`src/rtl/spi_frame_slave_if.sv`:
```
// ---------------------------------------------------------------------------
// spi_frame_slave_if
//   Bundles the SPI pins and the frame data/status bus of spi_frame_slave.
//   BUFFER_SIZE must match the value given to the slave.
//   slave modport  : SPI pins and tx_data in; MISO, rx_data and status out.
//   master modport : the mirror image, used by the SPI master / firmware side.
// ---------------------------------------------------------------------------
interface spi_frame_slave_if #(
    parameter int BUFFER_SIZE = 64
);
    logic                   SPI_SCK;
    logic                   SPI_SSEL;
    logic                   SPI_MOSI;
    logic                   SPI_MISO;
    logic [BUFFER_SIZE-1:0] tx_data;
    logic [BUFFER_SIZE-1:0] rx_data;
    logic                   rx_valid;
    logic                   busy;
    logic [7:0]             frame_err_count;
    logic                   pkg_timeout;

    modport slave (
        input  SPI_SCK, SPI_SSEL, SPI_MOSI, tx_data,
        output SPI_MISO, rx_data, rx_valid, busy, frame_err_count, pkg_timeout
    );

    modport master (
        output SPI_SCK, SPI_SSEL, SPI_MOSI, tx_data,
        input  SPI_MISO, rx_data, rx_valid, busy, frame_err_count, pkg_timeout
    );
endinterface

```
`src/rtl/spi_frame_slave.sv`:
```
// ---------------------------------------------------------------------------
// spi_frame_slave
//   SPI slave that exchanges one fixed-length frame per chip-select window.
//   SCK/SSEL/MOSI are oversampled in the clk domain. A frame is accepted only
//   if exactly BUFFER_SIZE bits arrived and the top 32 bits equal MSGID;
//   anything else bumps a saturating error counter. Mode set by CPOL/CPHA.
//
//   Optional feature macro: SPI_CRC8_EN
//     When defined, the last 8 bits of each frame are a CRC-8 (poly 0x07,
//     init 0) over the preceding bits: checked on receive, generated on
//     transmit in place of tx_data[7:0].
//
//   Ports:
//     clk   : system clock, rising edge
//     reset : asynchronous, active-high
//     bus   : spi_frame_slave_if.slave
//       SPI_SCK/SPI_SSEL/SPI_MOSI in, SPI_MISO out (MSB first)
//       tx_data in (captured at frame start), rx_data out (last good frame)
//       rx_valid one-cycle strobe, busy, frame_err_count, pkg_timeout
// ---------------------------------------------------------------------------
module spi_frame_slave #(
    parameter int          BUFFER_SIZE = 64,
    parameter logic [31:0] MSGID       = 32'h74697277,
    parameter int          TIMEOUT     = 4800000,
    parameter int          CPOL        = 0,
    parameter int          CPHA        = 0
) (
    input  logic              clk,
    input  logic              reset,
    spi_frame_slave_if.slave  bus
);
    localparam int             B       = BUFFER_SIZE;
    localparam int             CW      = $clog2(BUFFER_SIZE + 2);
    localparam logic [CW-1:0]  BC_FULL = CW'(BUFFER_SIZE);
    localparam logic [CW-1:0]  BC_SAT  = CW'(BUFFER_SIZE + 1);
    localparam logic [31:0]    TMO     = 32'(TIMEOUT);
    localparam logic [2:0]     SCK_RST = (CPOL != 0) ? 3'b111 : 3'b000;

    typedef enum logic [1:0] {IDLE, SHIFT, CHECK} state_t;

    // ---------------- synchronisers and edge detect ----------------
    logic [2:0] sck_q, ssel_q;
    logic [1:0] mosi_q;

    always_ff @(posedge clk or posedge reset) begin
        if (reset) begin
            sck_q  <= SCK_RST;
            ssel_q <= 3'b111;   // preset idle so a low SSEL after reset is a start
            mosi_q <= 2'b00;
        end else begin
            sck_q  <= {sck_q[1:0], bus.SPI_SCK};
            ssel_q <= {ssel_q[1:0], bus.SPI_SSEL};
            mosi_q <= {mosi_q[0], bus.SPI_MOSI};
        end
    end

    logic sck_rise, sck_fall, lead_e, trail_e, sample_e, launch_e;
    logic ssel_fall, ssel_rise, mosi_s;

    assign sck_rise  =  sck_q[1] & ~sck_q[2];
    assign sck_fall  = ~sck_q[1] &  sck_q[2];
    assign lead_e    = (CPOL != 0) ? sck_fall : sck_rise;
    assign trail_e   = (CPOL != 0) ? sck_rise : sck_fall;
    assign sample_e  = (CPHA != 0) ? trail_e  : lead_e;
    assign launch_e  = (CPHA != 0) ? lead_e   : trail_e;
    assign ssel_fall =  ssel_q[2] & ~ssel_q[1];
    assign ssel_rise = ~ssel_q[2] &  ssel_q[1];
    assign mosi_s    = mosi_q[1];   // same age as sck_q[1]

`ifdef SPI_CRC8_EN
    localparam logic [CW-1:0] PAY_CNT  = CW'(BUFFER_SIZE - 8);
    localparam logic [CW-1:0] PAY_LAST = CW'(BUFFER_SIZE - 9);

    function automatic logic [7:0] crc8_step(input logic [7:0] c, input logic b);
        logic fb;
        fb = c[7] ^ b;
        return {c[6:0], 1'b0} ^ (fb ? 8'h07 : 8'h00);
    endfunction
`endif

    // ---------------- frame state machine ----------------
    state_t         state_q, state_d;
    logic [CW-1:0]  bitcnt_q, bitcnt_d;
    logic [B-1:0]   txsr_q, txsr_d;
    logic [B-1:0]   rxsr_q, rxsr_d;
    logic           first_q, first_d;
    logic           accept, reject, crc_ok;
`ifdef SPI_CRC8_EN
    logic [7:0]     rxcrc_q, rxcrc_d, txcrc_q, txcrc_d, crc_nxt;
    logic [CW-1:0]  txcnt_q, txcnt_d;

    // CRC run over payload plus trailer leaves a zero residue when intact.
    assign crc_ok = (rxcrc_q == 8'h00);
`else
    assign crc_ok = 1'b1;
`endif

    always_comb begin
        state_d  = state_q;
        bitcnt_d = bitcnt_q;
        txsr_d   = txsr_q;
        rxsr_d   = rxsr_q;
        first_d  = first_q;
        accept   = 1'b0;
        reject   = 1'b0;
`ifdef SPI_CRC8_EN
        rxcrc_d  = rxcrc_q;
        txcrc_d  = txcrc_q;
        txcnt_d  = txcnt_q;
        crc_nxt  = 8'h00;
`endif
        unique case (state_q)
            IDLE: begin
                if (ssel_fall) begin
                    txsr_d   = bus.tx_data;
                    bitcnt_d = '0;
                    first_d  = 1'b1;
                    state_d  = SHIFT;
`ifdef SPI_CRC8_EN
                    rxcrc_d  = 8'h00;
                    txcrc_d  = 8'h00;
                    txcnt_d  = '0;
`endif
                end
            end
            SHIFT: begin
                // SSEL release wins; a coincident SCK edge is dropped.
                if (ssel_rise) begin
                    state_d = CHECK;
                end else if (sample_e) begin
                    rxsr_d = {rxsr_q[B-2:0], mosi_s};
                    if (bitcnt_q != BC_SAT)
                        bitcnt_d = bitcnt_q + 1'b1;
`ifdef SPI_CRC8_EN
                    if (bitcnt_q < BC_FULL)
                        rxcrc_d = crc8_step(rxcrc_q, mosi_s);
`endif
                end else if (launch_e) begin
                    // In CPHA=1 the first bit is already on MISO before the
                    // first leading edge, so that edge must not shift.
                    if ((CPHA != 0) && first_q) begin
                        first_d = 1'b0;
                    end else begin
                        txsr_d = {txsr_q[B-2:0], 1'b0};
`ifdef SPI_CRC8_EN
                        if (txcnt_q < PAY_CNT) begin
                            crc_nxt = crc8_step(txcrc_q, txsr_q[B-1]);
                            txcrc_d = crc_nxt;
                            // last payload bit leaving: trailer goes out next
                            if (txcnt_q == PAY_LAST)
                                txsr_d = {crc_nxt, {(B-8){1'b0}}};
                        end
                        if (txcnt_q != BC_SAT)
                            txcnt_d = txcnt_q + 1'b1;
`endif
                    end
                end
            end
            CHECK: begin
                state_d = IDLE;
                if (bitcnt_q != '0) begin
                    if (bitcnt_q == BC_FULL && rxsr_q[B-1 -: 32] == MSGID && crc_ok)
                        accept = 1'b1;
                    else
                        reject = 1'b1;
                end
            end
            default: state_d = IDLE;
        endcase
    end

    always_ff @(posedge clk or posedge reset) begin
        if (reset) begin
            state_q  <= IDLE;
            bitcnt_q <= '0;
            txsr_q   <= '0;
            rxsr_q   <= '0;
            first_q  <= 1'b0;
`ifdef SPI_CRC8_EN
            rxcrc_q  <= 8'h00;
            txcrc_q  <= 8'h00;
            txcnt_q  <= '0;
`endif
        end else begin
            state_q  <= state_d;
            bitcnt_q <= bitcnt_d;
            txsr_q   <= txsr_d;
            rxsr_q   <= rxsr_d;
            first_q  <= first_d;
`ifdef SPI_CRC8_EN
            rxcrc_q  <= rxcrc_d;
            txcrc_q  <= txcrc_d;
            txcnt_q  <= txcnt_d;
`endif
        end
    end

    // ---------------- outputs / status ----------------
    logic [B-1:0] rx_data_q;
    logic         rx_valid_q, busy_q, pkg_q;
    logic [7:0]   err_q;
    logic [31:0]  tmo_q;

    always_ff @(posedge clk or posedge reset) begin
        if (reset) begin
            rx_data_q  <= '0;
            rx_valid_q <= 1'b0;
            busy_q     <= 1'b0;
            pkg_q      <= 1'b0;
            err_q      <= 8'h00;
            tmo_q      <= '0;
        end else begin
            rx_valid_q <= accept;
            busy_q     <= ~ssel_q[2];
            pkg_q      <= (tmo_q >= TMO);
            if (accept)
                rx_data_q <= rxsr_q;
            if (reject && err_q != 8'hFF)
                err_q <= err_q + 8'h01;
            if (accept)
                tmo_q <= '0;
            else if (tmo_q < TMO)
                tmo_q <= tmo_q + 32'd1;
        end
    end

    assign bus.SPI_MISO        = (state_q == SHIFT) && (bitcnt_q < BC_FULL) && txsr_q[B-1];
    assign bus.rx_data         = rx_data_q;
    assign bus.rx_valid        = rx_valid_q;
    assign bus.busy            = busy_q;
    assign bus.frame_err_count = err_q;
    assign bus.pkg_timeout     = pkg_q;
endmodule

```
`src/flat_wrapper.sv`:
```
// flat-port wrapper written by rule: the top's interface ports become plain ports
module spi_frame_slave_flat 
#(
    parameter int          BUFFER_SIZE = 64,
    parameter logic [31:0] MSGID       = 32'h74697277,
    parameter int          TIMEOUT     = 4800000,
    parameter int          CPOL        = 0,
    parameter int          CPHA        = 0
)
  (clk, reset, bus_SPI_SCK, bus_SPI_SSEL, bus_SPI_MOSI, bus_tx_data, bus_SPI_MISO, bus_rx_data, bus_rx_valid, bus_busy, bus_frame_err_count, bus_pkg_timeout);
  spi_frame_slave_if #(.BUFFER_SIZE(BUFFER_SIZE)) bus_i ();
  input  logic clk;
  input  logic reset;
  input wire logic [$bits(bus_i.SPI_SCK)-1:0] bus_SPI_SCK;
  input wire logic [$bits(bus_i.SPI_SSEL)-1:0] bus_SPI_SSEL;
  input wire logic [$bits(bus_i.SPI_MOSI)-1:0] bus_SPI_MOSI;
  input wire logic [$bits(bus_i.tx_data)-1:0] bus_tx_data;
  output wire logic [$bits(bus_i.SPI_MISO)-1:0] bus_SPI_MISO;
  output wire logic [$bits(bus_i.rx_data)-1:0] bus_rx_data;
  output wire logic [$bits(bus_i.rx_valid)-1:0] bus_rx_valid;
  output wire logic [$bits(bus_i.busy)-1:0] bus_busy;
  output wire logic [$bits(bus_i.frame_err_count)-1:0] bus_frame_err_count;
  output wire logic [$bits(bus_i.pkg_timeout)-1:0] bus_pkg_timeout;
  assign bus_i.SPI_SCK = bus_SPI_SCK;
  assign bus_i.SPI_SSEL = bus_SPI_SSEL;
  assign bus_i.SPI_MOSI = bus_SPI_MOSI;
  assign bus_i.tx_data = bus_tx_data;
  assign bus_SPI_MISO = bus_i.SPI_MISO;
  assign bus_rx_data = bus_i.rx_data;
  assign bus_rx_valid = bus_i.rx_valid;
  assign bus_busy = bus_i.busy;
  assign bus_frame_err_count = bus_i.frame_err_count;
  assign bus_pkg_timeout = bus_i.pkg_timeout;
  spi_frame_slave #(.BUFFER_SIZE(BUFFER_SIZE), .MSGID(MSGID), .TIMEOUT(TIMEOUT), .CPOL(CPOL), .CPHA(CPHA)) u_core (.clk(clk), .reset(reset), .bus(bus_i));
endmodule
```
`config.mk`:
```
export PLATFORM = ihp-sg13g2
export DESIGN_NAME = spi_frame_slave_flat
export DESIGN_NICKNAME = d
export VERILOG_FILES = /design/src/rtl/spi_frame_slave_if.sv /design/src/rtl/spi_frame_slave.sv /design/src/flat_wrapper.sv
export SDC_FILE = /design/constraint.sdc
export NUM_CORES = 1
export LEC_CHECK = 0
export BUFFER_PORTS_ARGS = -buffer_cell sg13g2_buf_2
export CORE_AREA = 18 18 206 209
export CTS_CLUSTER_SIZE = 5
export DETAILED_ROUTE_END_ITERATION = 10
export DIE_AREA = 0 0 224 227
export GPL_TIMING_DRIVEN = 1
export MAX_ROUTING_LAYER = Metal4
export PLACE_DENSITY_LB_ADDON = 0.1
export SLEW_MARGIN = 20
export SYNTH_ARGS = -nofsm -noshare
export SYNTH_HDL_FRONTEND = slang
export SYNTH_SLANG_ARGS = --single-unit
```
`constraint.sdc`:
```
create_clock -name clk -period 7.1 [get_ports clk]
set_input_delay 0.71 -clock clk [delete_from_list [all_inputs] [get_ports clk]]
set_output_delay 0.71 -clock clk [all_outputs]
set_load 0.005 [all_outputs]
```
* Word-level counts from Yosys, hierarchy flattened
Index checks and enable logic that the tools add are counted.
** Storage, ports and cells
- Input bits :: 69
- Register bits after elaboration :: 252
- Word-level logic and storage cells :: 74
- Output and inout port bits :: 76
** Operators by class
- Order comparisons :: 3
- Equality and inequality tests :: 13
- Add/sub/neg operators :: 3
- Bitwise operators :: 9
- Reductions and logical operators :: 12
- Multiplexer cells :: 21
** Operators by type and width (number)
- $mux 64 :: 4
- $pmux 64 s2 :: 1
- $mux 32 :: 2
- $add 32x1->32 const B :: 1
- $eq 32x31->1 const B :: 1
- $ge 32x23->1 const B :: 1
- $lt 32x23->1 const B :: 1
- $mux 7 :: 4
- $pmux 7 s2 :: 1
- $ne 2x1->1 const B :: 5
- $reduce_and 5->1 :: 2
- $add 8x1->8 const B :: 1
- $ne 8x8->1 const B :: 1
- $add 7x1->7 const B :: 1
- $eq 7x7->1 const B :: 1
- $lt 7x7->1 const B :: 1
- $ne 7x7->1 const B :: 1
- $reduce_bool 7->1 :: 1
- $mux 1 :: 6
- $not 1->1 :: 5
- $and 1x1->1 :: 4
- $logic_and 1x1->1 :: 4
- $mux 2 :: 2
- $ne 2x2->1 const B :: 2
- 7 further kinds :: 8

* Logic depth before layout (Yosys ltp)
Gate-level depths: netlist of run 1.
- Depth after elaboration :: 6
- Mapped depth :: 9
- Gate-level depth less buffers :: 6

* Worst setup path after synthesis of run 1
No wires, ideal clock.
- Path kind :: reg2out
- Start :: register u_core.state_q[0]
- End :: output bus_SPI_MISO
- Data required time :: 6390 ps
- Arrival :: 786 ps
- Stages on the path, launching flop included :: 7
- Buffers on the path :: 4
- Setup slack :: 5604 ps
- Cell sequence :: dfrbpq_1 -> buf_2 -> nand2_1 -> buf_1 -> buf_1 -> buf_1 -> nor3_1
** On the way
- Longest elaborated chain between the ends :: 3
** Ends and longest elaborated chain
- start, declared :: RTL line spi_frame_slave.sv:82 : state_t state_q, state_d;
- start signal, assigned :: RTL line spi_frame_slave.sv:185 : state_q <= state_d;
- $eq 2x1->1 :: RTL line spi_frame_slave.sv:227 : assign bus.SPI_MISO = (state_q == SHIFT) && (bitcnt_q < BC_FULL) && txsr_q[B-1];
- $logic_and 1x1->1 (2 in a row) :: RTL line spi_frame_slave.sv:227
- end, declared :: RTL line flat_wrapper.sv:18 : output wire logic [$bits(bus_i.SPI_MISO)-1:0] bus_SPI_MISO;
Every way passes these cells.

* Worst setup path after layout of run 1
- Start :: register u_core.rxsr_q[47]
- End :: register u_core.rx_data_q[21] (netlist: u_core.bus.rx_data[21])
** On the way
- Longest elaborated chain between the ends :: 5
** Ends and longest elaborated chain
- start, declared :: RTL line spi_frame_slave.sv:85 : logic [B-1:0] rxsr_q, rxsr_d;
- start signal, assigned :: RTL line spi_frame_slave.sv:188 : rxsr_q <= rxsr_d;
- $eq 32x31->1 :: RTL line spi_frame_slave.sv:162 : if (bitcnt_q == BC_FULL && rxsr_q[B-1 -: 32] == MSGID && crc_ok)
- $logic_and 1x1->1 :: RTL line spi_frame_slave.sv:162
- $mux 1 :: RTL line spi_frame_slave.sv:162
- $mux 1 :: RTL line spi_frame_slave.sv:161 : if (bitcnt_q != '0) begin
- $mux 1 :: RTL line spi_frame_slave.sv:112 : unique case (state_q)
- end signal, assigned :: RTL line spi_frame_slave.sv:217 : rx_data_q <= rxsr_q;
- end, declared :: RTL line spi_frame_slave.sv:199 : logic [B-1:0] rx_data_q;
Every way passes these cells.
A chain may end at the register's enable or synchronous reset.

==> results of run 1 <==
-- cell families (layout without fill, tap and decap cells) --
kind of cell | Yosys count | after routing | synth area share (%)
compound gates | 145 | 145 | 6.96
xor+xnor | 31 | 31 | 2.34
buf+inv | 78 | 340 | 3.59
flops | 252 | 252 | 64.3
mux | 97 | 97 | 9.17
simple gates | 298 | 298 | 13.6
-- power by group --
| part | switching, mW | total, mW | internal [mW] |
|---|---|---|---|
| Sequential | 0.0614 | 2.19 | 2.13 |
| Clock | 0.479 | 1.72 | 1.24 |
| Combinational | 0.136 | 0.260 | 0.124 |
| Total | 0.676 | 4.17 | 3.49 |
-- state kept, by name (all words and copies together) (netlist names) --
| signal | flops |
|---|---|
| u_core.bus.pkg_timeout | 1 |
| u_core.ssel_q | 3 |
| u_core.sck_q | 3 |
| u_core.bus.frame_err_count | 8 |
| u_core.txsr_q | 64 |
| u_core.bitcnt_q | 7 |
| u_core.tmo_q | 32 |
| u_core.state_q | 2 |
| u_core.bus.rx_valid | 1 |
| u_core.mosi_q | 2 |
| u_core.bus.rx_data | 64 |
| u_core.rxsr_q | 64 |
| u_core.bus.busy | 1 |
-- synth_stat cells --
cell type | instances | area share [%]
dfrbpq_1 | 252 | 64
a21oi_1 | 130 | 6.1
mux2_1 | 97 | 9.2
nor2_1 | 97 | 3.7
and2_1 | 63 | 3.0
buf_1 | 32 | 1.2
nor2b_1 | 28 | 1.3
xnor2_1 | 24 | 1.8
or2_1 | 22 | 1.0
inv_1 | 21 | 0.60
nand2_1 | 20 | 0.76
buf_2 | 17 | 0.80
nor4_1 | 16 | 0.91
nand3_1 | 11 | 0.52
nand4_1 | 10 | 0.57
nor3_1 | 10 | 0.47
o21ai_1 | 10 | 0.47
buf_8 | 8 | 0.98
xor2_1 | 7 | 0.53
and4_1 | 6 | 0.45
nand2b_1 | 5 | 0.24
nand3b_1 | 4 | 0.26
a21o_1 | 2 | 0.13
a221oi_1 | 2 | 0.15
and3_1 | 2 | 0.13
or4_1 | 2 | 0.15
a22oi_1 | 1 | 0.057
nor4_2 | 1 | 0.11
or3_1 | 1 | 0.066
-- stage by stage --
stage | power [mW] | std cells | util (%)
3_5_place_dp | 2.47 | 1097 | 58.4
2_1_floorplan | 2.40 | 901 | -
5_1_grt | 4.30 | 1163 | 66.2
4_1_cts | 4.19 | 1163 | 66.2
6_report | 4.17 | 1163 | 66.2
3_3_place_gp | 2.46 | 1097 | 58.4
-- final cells by class --
type                            instances  area [µm²]
Clock buffer                           66        2780
Fill cell                            1601       12000
Inverter                               21         114
Multi-Input combinational cell        571        6170
Sequential cell                       252       12300
Timing Repair Buffer                  253        2100
-- layer usage --
layer / wire, µm / up-vias
Metal1: - / 3797
Metal2: 15700 / 2932
Metal3: 13900 / 52
Metal4: 239 / 0
Metal5: 0 / -
-- worst max-delay path by stage --
stage	slack, ns	endpoint	from
detailed placement	4.88	u_core.txsr_q[47]$_DFFE_PP0P_	reset
floorplan	1.92	u_core.bitcnt_q[0]$_DFFE_PP0P_	reset
global placement	4.93	u_core.txsr_q[51]$_DFFE_PP0P_	reset
global route	4.74	u_core.bus.rx_data[21]$_DFFE_PP0P_	u_core.rxsr_q[47]$_DFFE_PP0P_
CTS	4.87	u_core.bus.rx_data[21]$_DFFE_PP0P_	u_core.rxsr_q[47]$_DFFE_PP0P_
finish	4.90	u_core.bus.rx_data[21]$_DFFE_PP0P_	u_core.rxsr_q[47]$_DFFE_PP0P_
-- critical path, cell delays in order, from the launching register on --
cell,delay [ns]
dfrbpq_1,0.19
nor4_1,0.19
nand4_1,0.22
nor4_2,0.20
and3_1,0.22
buf_1,0.20
buf_1,0.26
buf_1,0.20
buf_1,0.20
mux2_1,0.19
==> impl_results.md, run 1 <==
* Core Area at around 0.035 mm²
* Std-Cell Rows at 50
* Worst slew pin tran at 0.336 ns
* Post-place setup slack at just under 5 ns
* CTS tree: done
* Max_slew headroom at slightly below 90%
* Post-DR wirelength/cell at approximately 26 µm
* Part of the cycle the worst path needs at ~31%
* Metal2 usage at 18.9%
* ANT nets after route at 0
* Final instance area at 0.0235 mm²
* HPWL Detailed at between 20,000 and 25,000 µm
* Final-report hold violation count at 0
* Hold path cells at 0
* Syn avg cell area at ~21 µm²
* Reg2reg start: u_core.rxsr_q[47]$_DFFE_PP0P_
* Die width at roughly 220 µm
* Slew Viols, Final at 0
* Setup crit end kind: register
* Worst hold slack at about 0.19 ns
* Final-report setup violation count at 0
* Post-route setup slack at between 4 and 5 ns
* Power density cells at 177 mW/mm²
* Fin nets at between 1,000 and 1,500
* # DRC at 0
* Share of cells above drive strength 1 at a little under a fifth
* Leakage at between 900 and 1000 nW
* CTS buffer count at 60
* Metal4 usage at 0%
* CP max FO at 8
* Area growth from synthesis to layout at 22.4%
* Mapped Area at 0.0192 mm²
* Drt total wl at approximately 30,000 µm
* Initial DRC Count at roughly 330
* Top Usage Layer GRT: Metal2
* GRT Overall Usage at a little over a tenth
* Initial antenna violation count at 0
* CTS Root Cell: buf_8
* First-pass GRT wire length at roughly 48,000 µm
* Vias in the first global route at around 7,500
* Achievable Freq at roughly 460 MHz
* Placed cell areas at about 0.021 mm²
* Ports at approximately 150
* Grt total ovfl at 0
* RSZ-0062 raised after global routing: no
* Commonest non-fill, non-tap cell in the layout: dfrbpq_1
* Maximum vdd drop at slightly below 3000 µV
* Yosys cell types at 29
* Clk sink count at 252
* Via-per-instance ratio at 5.83
* Min cycle time layout at roughly 2.2 ns
* Hold Buf Count CTS at 0
* Critical path type: reg -> reg
* Worst min-delay path category: reg -> reg
* Hold wc startpoint: u_core.ssel_q[0]$_DFF_PP1_
* Post-Syn Instances at around 900
* Pin count of the biggest net entering global routing at 9
* Post_cts resized at 0
* Sequential cell area fraction in the yosys report at roughly 64%
* Tapcells at 0
* Setup tns final at 0 ns
* Final Skew at 0.0102 ns
* Antenna Cells at 0
* Die height at approximately 230 µm
* Run status: finished, final reports clean
* Die Area at 0.0508 mm²
* First-pass DRT Iterations at 5
* Post-CTS Setup Repair Bufs at 0
* Register bit total from synthesis at ~250
* Clk slew on worst S/H paths at ~0.020 ns
* Initial Util at a little over half
* Synth Warn # at 1
* Port bufs at about 140
* R2R cell count at 9
* Placer Congestion at ~0.7
* Crit path arrival time at about 2.4 ns
* Startpoint types: register
* R2R Setup Slk at about 5 ns
* Synthesized net count at 970
* CP required at ~7.3 ns
* MaxCap Viol Count at 0
* CTS Buffer Depth at 3
* Max-fanout violation count at 0
* H-Tree Depth at 3
* Most frequent cells in the layout: 252 x dfrbpq_1, 144 x buf_2, 130 x a21oi_1
* Worst skew pair latency at about 0.33 ns
* Crit Reg-Reg Endpoint: u_core.bus.rx_data[21]$_DFFE_PP0P_
* Worst hold endpoint: u_core.ssel_q[1]$_DFF_PP1_
* Via count at roughly 6,800
* Metal3 GRT Util at about an eighth
No activity file was read; power rests on OpenSTA's default activity.
==> run 2, diff against run 1 <==
--- a/config.mk
+++ b/config.mk
@@ -5,11 +5,12 @@
 export SDC_FILE = /design/constraint.sdc
 export NUM_CORES = 1
 export LEC_CHECK = 0
+export ABC_AREA = 1
 export BUFFER_PORTS_ARGS = -buffer_cell sg13g2_buf_2
-export CORE_AREA = 18 18 206 209
+export CORE_AREA = 18 18 214 217
 export CTS_CLUSTER_SIZE = 5
 export DETAILED_ROUTE_END_ITERATION = 10
-export DIE_AREA = 0 0 224 227
+export DIE_AREA = 0 0 232 235
 export GPL_TIMING_DRIVEN = 1
 export MAX_ROUTING_LAYER = Metal4
 export PLACE_DENSITY_LB_ADDON = 0.1
==> constraint.sdc (replaced) <==
create_clock -name clk -period 2 [get_ports clk]
set_input_delay 0.2 -clock clk [delete_from_list [all_inputs] [get_ports clk]]
set_output_delay 0.2 -clock clk [all_outputs]
set_load 0.005 [all_outputs]
==> run 2 against run 1 <==
Setup slack got worse by 4.5 ns. Largest cell class unchanged. Clock-buffer cell count unchanged. Area after synthesis increased by 2.5%. Final area increased by 3.5%. Via count increased by 19%. Critical endpoint is now u_core.txsr_q[10]$_DFFE_PP0P_. Register-to-register slack got worse by 4.5 ns. Die area increased by 7.2%. Sequential power increased to 3.9 times the previous value. Worst hold slack got worse by 0.12 ns. Maximum frequency increased by 39%. First-iteration DRC count decreased by 15%.
==> impl_results.md, run 2 <==
* Critical path type: reg -> reg
* Fin nets at 1,497 (+22%)
* Initial DRC Count at 283 (-15%)
* Vias in the first global route at 8,699 (+16%)
* Metal4 usage at 0% (unchanged)
* CTS tree: done
* Register bit total from synthesis at 252 (unchanged)
* Worst slew pin tran at 0.397 ns (+0.0604 ns)
* Initial antenna violation count at 0 (unchanged)
* Wl on Metal2 at 17,000 µm (+8.3%)
* Std-Cell Rows at 52 (+4.0%)
* Max-fanout violation count at 0 (unchanged)
* Achievable Freq at 632 MHz (+39%)
* Pin count of the biggest net entering global routing at 9 (unchanged)
* Area leader, netlist: dfrbpq_1
* Max_slew headroom at 84.2% (-2.4 points)
* Die height at 235 µm (+3.5%)
* Post_cts resized at 0 (unchanged)
* Via-per-instance ratio at 5.65 (-3.2%)
* Via count at 8,084 (+19%)
* Count leader, synth: dfrbpq_1
* H-Tree Depth at 3 (unchanged)
* Synth top area cells: dfrbpq_1 63%, o21ai_1 10%, nand2_1 7.1%
* Min cycle time layout at 1.58 ns (-0.616 ns)
* Area growth from synthesis to layout at 23.6%
* First-pass GRT wire length at 52,900 µm (+11%)
* CTS Root Cell: buf_8
* DR WL Metal4 at 241 µm (+0.84%)
* Reg area at 0.0123 mm² (unchanged)
* Power density cells at 676 mW/mm² (+280%)
* Die width at 232 µm (+3.6%)
* Commonest non-fill, non-tap cell in the layout: dfrbpq_1
* Syn avg cell area at 17.3 µm² (-19%)
* HPWL Detailed at 24,600 µm (+10%)
* Seq pwr share at 52.2% (-0.4 points)
* Synth top area share at 62.8% (-1.5 points)
* Sw Ratio at 18.7% (+2.5 points)
* CP required at 2.20 ns (-5.10 ns)
* Worst skew pair latency at 0.32 ns (about the same)
* Mapped Area at 0.0197 mm² (+2.5%)
* Clk slew on worst S/H paths at 0.02 ns (about the same)
* Sequential cell area fraction in the yosys report at 62.8% (-1.5 points)
* Port bufs at 144 (unchanged)
* Multi-input gate area at 0.00618 mm² (+0.24%)
* Slew Viols, Final at 0 (unchanged)
* Drt total wl at 32,600 µm (+9.7%)
* Ports at 145 (unchanged)
* CTS Buffer Depth at 3 (unchanged)
* Grt total ovfl at 0 (unchanged)
* Setup crit end kind: register
* Most frequent cells in the layout: 252 x dfrbpq_1, 226 x o21ai_1, 193 x nand2_1
* RSZ-0062 raised after global routing: no
* Yosys cell types at 29 (unchanged)
* Clock power share at 37.3% (-3.9 points)
* Crit path arrival time at 1.78 ns (-0.62 ns)
* Setup tns final at 0 ns (unchanged)
* Core Area at 0.0384 mm² (+8.3%)
* GRT Overall Usage at 11.1% (+0.21 points)
* Synth Warn # at 1 (unchanged)
* Final-report setup violation count at 0 (unchanged)
* Worst min-delay path category: in -> reg
* Total power at 16.5 mW (+290%)
* CP max FO at 8 (unchanged)
* Metal3 GRT Util at 13.6% (+0.60 points)
* ANT nets after route at 0 (unchanged)
* Part of the cycle the worst path needs at 79.1% (+48 points)
* Switching pwr at 3.07 mW (+350%)
* Placer Congestion at 0.655 (-4.7%)
* Die Area at 0.0545 mm² (+7.2%)
* MaxCap Viol Count at 0 (unchanged)
* Run status: finished, final reports clean
* CTS buffer count at 60 (unchanged)
* Fill count at 1,900 (+19%)
* Share of cells above drive strength 1 at 15.9% (-2.2 points)
* Antenna Cells at 0 (unchanged)
* Maximum vdd drop at 31,200 µV (+960%)
* Top cells by count, synth: 252 x dfrbpq_1, 226 x o21ai_1, 193 x nand2_1
* Metal3 WL post-DR at 15,400 µm (+11%)
* Tapcells at 0 (unchanged)
* First-pass DRT Iterations at 4 (-1)
* Post-Syn Instances at 1,139 (+26%)
* Leakage at 1060 nW (+13%)
* Initial Util at 51.2% (-2.9 points)
* Internal Power at 13.4 mW (+280%)
* Metal2 usage at 18.8% (-0.092 points)
* Final-report hold violation count at 0 (unchanged)
* Synthesized net count at 1,208 (+25%)
* Commonest register cell after synthesis: dfrbpq_1
* Final Skew at 0.00765 ns (-0.00253 ns)
* Post-DR wirelength/cell at 22.8 µm (-11%)
* Startpoint types: register
* Comb pwr share at 10.5% (+4.3 points)
* # DRC at 0 (unchanged)
* Clk sink count at 252 (unchanged)
* Top Usage Layer GRT: Metal2
-- run 2: cell types whose count changed after synthesis, sizes merged, moves of 34 or more --
cell	delta
o21ai	+216
nand2	+174
mux2	-95
a21oi	-93
inv	+89
nand2b	+84
and2	-61
nor2	-34
-- run 2: repair_timing --
item	in CTS	in global routing
hold buffers	3	0
endpoints found under the hold margin	3	0
setup buffers	0	0
-- run 2: metrics by stage --
step                cell area (µm²)  util, %  instances  worst slack (ns)  hold slack (ns)
detailed placement            21500     56.0       1363             0.430            0.184
global placement              21500     56.0       1363             0.509            0.184
CTS                           24300     63.3       1432             0.431           0.0598
finish                        24300     63.3       1432             0.419           0.0745
global route                  24300     63.3       1432             0.249           0.0524
floorplan                     19700        -       1139             0.484            0.184
-- run 2: cell type report --
type	count	share of cell area, %
sequential	252	50.8
inverter	110	2.53
clock buffer	66	11.4
multi-input combinational	716	25.4
timing repair buffer	288	9.90
-- run 2: cell families (layout without fill, tap and decap cells) --
| logic type | Yosys count | after routing | share of synthesized area (%) |
|---|---|---|---|
| buf+inv | 171 | 464 | 5.84 |
| simple gates | 441 | 441 | 18.4 |
| flops | 252 | 252 | 62.8 |
| xor+xnor | 8 | 8 | 0.590 |
| compound gates | 265 | 265 | 12.3 |
| mux | 2 | 2 | 0.184 |
-- run 2: worst max-delay path, stage by stage (launching register included) --
cell and delay, ns:
dfrbpq_1 0.19, inv_2 0.04, nor2_1 0.12, buf_1 0.19, buf_1 0.16, buf_1 0.17
buf_1 0.19, buf_1 0.19, nand2b_1 0.08, o21ai_1 0.05, o21ai_1 0.07
-- run 2: power groups by stage --
stage / clock network (mW) / logic [mW] / registers [mW]
floorplan: 0 / 1.30 / 8.54
global placement: 0 / 1.69 / 8.62
detailed placement: 0 / 1.72 / 8.64
CTS: 6.19 / 1.75 / 8.59
global route: 6.39 / 1.98 / 8.66
finish: 6.13 / 1.74 / 8.59
-- run 2: final timing paths --
check                      slack, ns                            endpoint                     startpoint  cells past startpoint
min in group asynchronous       0.11  u_core.bus.rx_data[53]$_DFFE_PP0P_                          reset                      2
hold / removal                  0.07        u_core.txsr_q[0]$_DFFE_PP0P_                 bus_tx_data[0]                      3
hold reg to reg                 0.19          u_core.mosi_q[1]$_DFF_PP0_     u_core.mosi_q[0]$_DFF_PP0_                      0
max in group asynchronous       1.23       u_core.txsr_q[40]$_DFFE_PP0P_                          reset                      5
setup / recovery                0.42       u_core.txsr_q[10]$_DFFE_PP0P_  u_core.state_q[0]$_DFFE_PP0P_                     10
setup reg to reg                0.42       u_core.txsr_q[10]$_DFFE_PP0P_  u_core.state_q[0]$_DFFE_PP0P_                     10
-- run 2: layer usage --
metal	up-vias	share of wire [%]
Metal1	4490	-
Metal5	-	0
Metal3	45	47
Metal4	0	0.74
Metal2	3549	52
==> run 3, diff against run 2 <==
--- a/config.mk
+++ b/config.mk
@@ -5,12 +5,12 @@
 export SDC_FILE = /design/constraint.sdc
 export NUM_CORES = 1
 export LEC_CHECK = 0
-export ABC_AREA = 1
+export ABC_AREA = 0
 export BUFFER_PORTS_ARGS = -buffer_cell sg13g2_buf_2
-export CORE_AREA = 18 18 214 217
+export CORE_AREA = 18 18 206 209
 export CTS_CLUSTER_SIZE = 5
 export DETAILED_ROUTE_END_ITERATION = 10
-export DIE_AREA = 0 0 232 235
+export DIE_AREA = 0 0 224 227
 export GPL_TIMING_DRIVEN = 1
 export MAX_ROUTING_LAYER = Metal4
 export PLACE_DENSITY_LB_ADDON = 0.1
==> constraint.sdc (replaced) <==
create_clock -name clk -period 1.6 [get_ports clk]
set_input_delay 0.16 -clock clk [delete_from_list [all_inputs] [get_ports clk]]
set_output_delay 0.16 -clock clk [all_outputs]
set_load 0.005 [all_outputs]
==> run 3 against run 2 <==
First-iteration DRC count is 1.1% higher. Combinational power fell by 30%. Clock power increased by 25%. Sequential power rose by 13%. Critical endpoint is now u_core.bus.rx_data[9]$_DFFE_PP0P_. Clock-buffer cell count is the same. Register-to-register slack got worse by 0.34 ns. Flip-flop and latch count is the same.
==> impl_results.md, run 3 (synthesized netlist as in run 1, its figures left out) <==
* Commonest non-fill, non-tap cell in the layout: dfrbpq_1
* First-pass DRT Iterations at 4 (unchanged)
* CTS tree: done
* Max_slew headroom at 83.9% (-0.24 points)
* Min cycle time layout at 1.52 ns (-0.0592 ns)
* Slowest stage cell, crit path: or4_1
* Crit path cell chain: or4_1 > or3_1 > nor4_2 > and3_2 > buf_8 > buf_2 > mux2_1
* Die height at 227 µm (-3.4%)
* Total power at 18.6 mW (+13%)
* Critical Path End: u_core.bus.rx_data[9]$_DFFE_PP0P_
* Max incr delay on CP at 0.24 ns (+0.05 ns)
* ANT nets after route at 0 (unchanged)
* Port bufs at 144 (unchanged)
* Max-fanout violation count at 0 (unchanged)
* Setup crit end kind: register
* R2R cell count at 7 (-3)
* Post-CTS Setup Repair Bufs at 0 (unchanged)
* Clock power share at 41.2% (+3.9 points)
* HPWL Detailed at 22,600 µm (-7.9%)
* Area growth from synthesis to layout at 24.7%
* Run status: finished, final reports clean
* Metal3 GRT Util at 12.8% (-0.84 points)
* CP max FO at 8 (unchanged)
* Drt total wl at 30,900 µm (-5.4%)
* Post-place setup slack at -0.000511 ns (-0.431 ns)
* CP Buf/Inv Count at 2 (-4)
* Internal Power at 15.5 mW (+16%)
* GRT Overall Usage at 11.2% (+0.16 points)
* Worst slew pin tran at 0.403 ns (+0.00606 ns)
* Metal2 usage at 20.4% (+1.6 points)
* Most frequent cells in the layout: 252 x dfrbpq_1, 167 x buf_2, 130 x a21oi_1
* Comb pwr share at 6.5% (-4.0 points)
* Pin count of the biggest net entering global routing at 9 (unchanged)
* Sw Ratio at 16.5% (-2.2 points)
* Top Usage Layer GRT: Metal2
* Power density cells at 777 mW/mm² (+15%)
* MaxCap Viol Count at 0 (unchanged)
* Critical path type: reg -> reg
* Metal4 usage at 0% (unchanged)
* Hold wc startpoint: bus_tx_data[61]
* Final-report hold violation count at 0 (unchanged)
* Via-per-instance ratio at 5.81 (+2.8%)
* Via count at 6,938 (-14%)
* H-Tree Depth at 3 (unchanged)
* CTS Buffer Depth at 3 (unchanged)
* Post-DR wirelength/cell at 25.9 µm (+13%)
* Crit path depth at 7 (-3)
* Vias in the first global route at 7,513 (-14%)
* Post-route setup slack at 0.0781 ns (-0.341 ns)
* Tapcells at 0 (unchanged)
* CTS buffer count at 60 (unchanged)
* Crit path arrival time at 1.72 ns (-0.06 ns)
* Clk slew on worst S/H paths at 0.02 ns (about the same)
* Std-Cell Rows at 50 (-3.8%)
* # placed instances at 1,125 (-17%)
* Die Area at 0.0508 mm² (-6.7%)
* Reg2reg start: u_core.bitcnt_q[3]$_DFFE_PP0P_
* Maximum vdd drop at 24,700 µV (-21%)
* Switching pwr at 3.07 mW (about the same)
* Antenna Cells at 0 (unchanged)
* Final cell count without fillers at 1,195 (-17%)
* Grt total ovfl at 0 (unchanged)
* Crit Reg-Reg Endpoint: u_core.bus.rx_data[9]$_DFFE_PP0P_
* # DRC at 0 (unchanged)
* Worst min-delay path category: in -> reg
* Share of cells above drive strength 1 at 20.6% (+4.7 points)
* Initial antenna violation count at 0 (unchanged)
* Worst skew pair latency at 0.33 ns (about the same)
* Seq pwr share at 52.3% (about the same)
* Fin nets at 1,260 (-16%)
* Startpoint types: register
* CTS Root Cell: buf_8
* Placer Congestion at 0.679 (+3.6%)
* Final Skew at 0.0147 ns (+0.00705 ns)
* First-pass GRT wire length at 49,400 µm (-6.7%)
* CP required at 1.80 ns (-0.40 ns)
* Setup tns final at 0 ns (unchanged)
* Initial DRC Count at 286 (+1.1%)
* Final-report setup violation count at 0 (unchanged)
* Leakage at 926 nW (-13%)
* Clk sink count at 252 (unchanged)
* Achievable Freq at 657 MHz (+3.9%)
* Part of the cycle the worst path needs at 95.1% (+16 points)
* Ports at 145 (unchanged)
* Core Area at 0.0355 mm² (-7.6%)
* RSZ-0062 raised after global routing: yes
* Die width at 224 µm (-3.4%)
* Fill count at 1,561 (-18%)
* Crit path max-delay family: simple AND/OR/NAND/NOR gates
* Crit. Startpoint: u_core.bitcnt_q[3]$_DFFE_PP0P_
* Initial Util at 54.1% (+2.9 points)
* Slew Viols, Final at 0 (unchanged)
* R2R Setup Slk at 0.08 ns (-0.34 ns)
## run 3: cell types whose count changed in the layout (fill, tap and decap cells not counted), sizes merged, moves of 13 or more
cell	change
o21ai	-216
nand2	-174
mux2	+95
a21oi	+93
inv	-89
nand2b	-84
and2	+61
nor2	+34
or2	+21
nand3	-19
xnor2	+18
nor4	+13
## run 3: worst min-delay path by stage
| stage | endpoint | cells past startpoint |
|---|---|---|
| 6_report | u_core.txsr_q[61]$_DFFE_PP0P_ | 3 |
| 5_1_grt | u_core.txsr_q[1]$_DFFE_PP0P_ | 3 |
| 4_1_cts | u_core.txsr_q[61]$_DFFE_PP0P_ | 3 |
| 3_5_place_dp | u_core.ssel_q[1]$_DFF_PP1_ | 0 |
| 3_3_place_gp | u_core.sck_q[1]$_DFF_PP0_ | 0 |
| 2_1_floorplan | u_core.mosi_q[1]$_DFF_PP0_ | 0 |
## run 3: through the flow
step	area (µm²)	utilization (%)	hold slack, ns
2_1_floorplan	19200	-	0.184
3_3_place_gp	21100	59.5	0.184
3_5_place_dp	21100	59.5	0.186
4_1_cts	23900	67.5	0.0205
5_1_grt	23900	67.5	0.00607
6_report	23900	67.5	0.0389
## run 3: power groups by stage
stage | clock (mW) | sequential [mW] | combinational [mW]
finish | 7.67 | 9.73 | 1.21
global route | 8.00 | 9.79 | 1.37
CTS | 7.73 | 9.73 | 1.22
detailed placement | 0 | 9.78 | 1.20
global placement | 0 | 9.78 | 1.17
floorplan | 0 | 9.70 | 0.869
## run 3: cell type report
class	count	area (µm²)	share of cell area (%)
Timing Repair Buffer	285	2530	10.6
Inverter	21	120	0.500
Clock buffer	66	2780	11.6
Sequential cell	252	12300	51.6
Multi-Input combinational cell	571	6170	25.8
## run 3: routing by layer
| metal | share of wire (%) | wire [µm] | vias up |
|---|---|---|---|
| Metal2 | 55 | 16900 | 3038 |
| Metal1 | - | - | 3849 |
| Metal4 | 0.72 | 224 | 0 |
| Metal5 | 0 | 0 | - |
| Metal3 | 45 | 13800 | 51 |
## run 3: timing repair
| item | 4_1_cts | 5_1_grt |
|---|---|---|
| pin swaps | 1 | 3 |
| hold buffers | 4 | 0 |
| setup endpoints to repair | 9 | 22 |
| gates resized for setup | 1 | 3 |
| endpoints found under the hold margin | 4 | 0 |
## run 3: tightest hold or removal path, stage by stage
cell     delay (ns)
buf_2          0.06
a21oi_1        0.06
a21oi_1        0.05
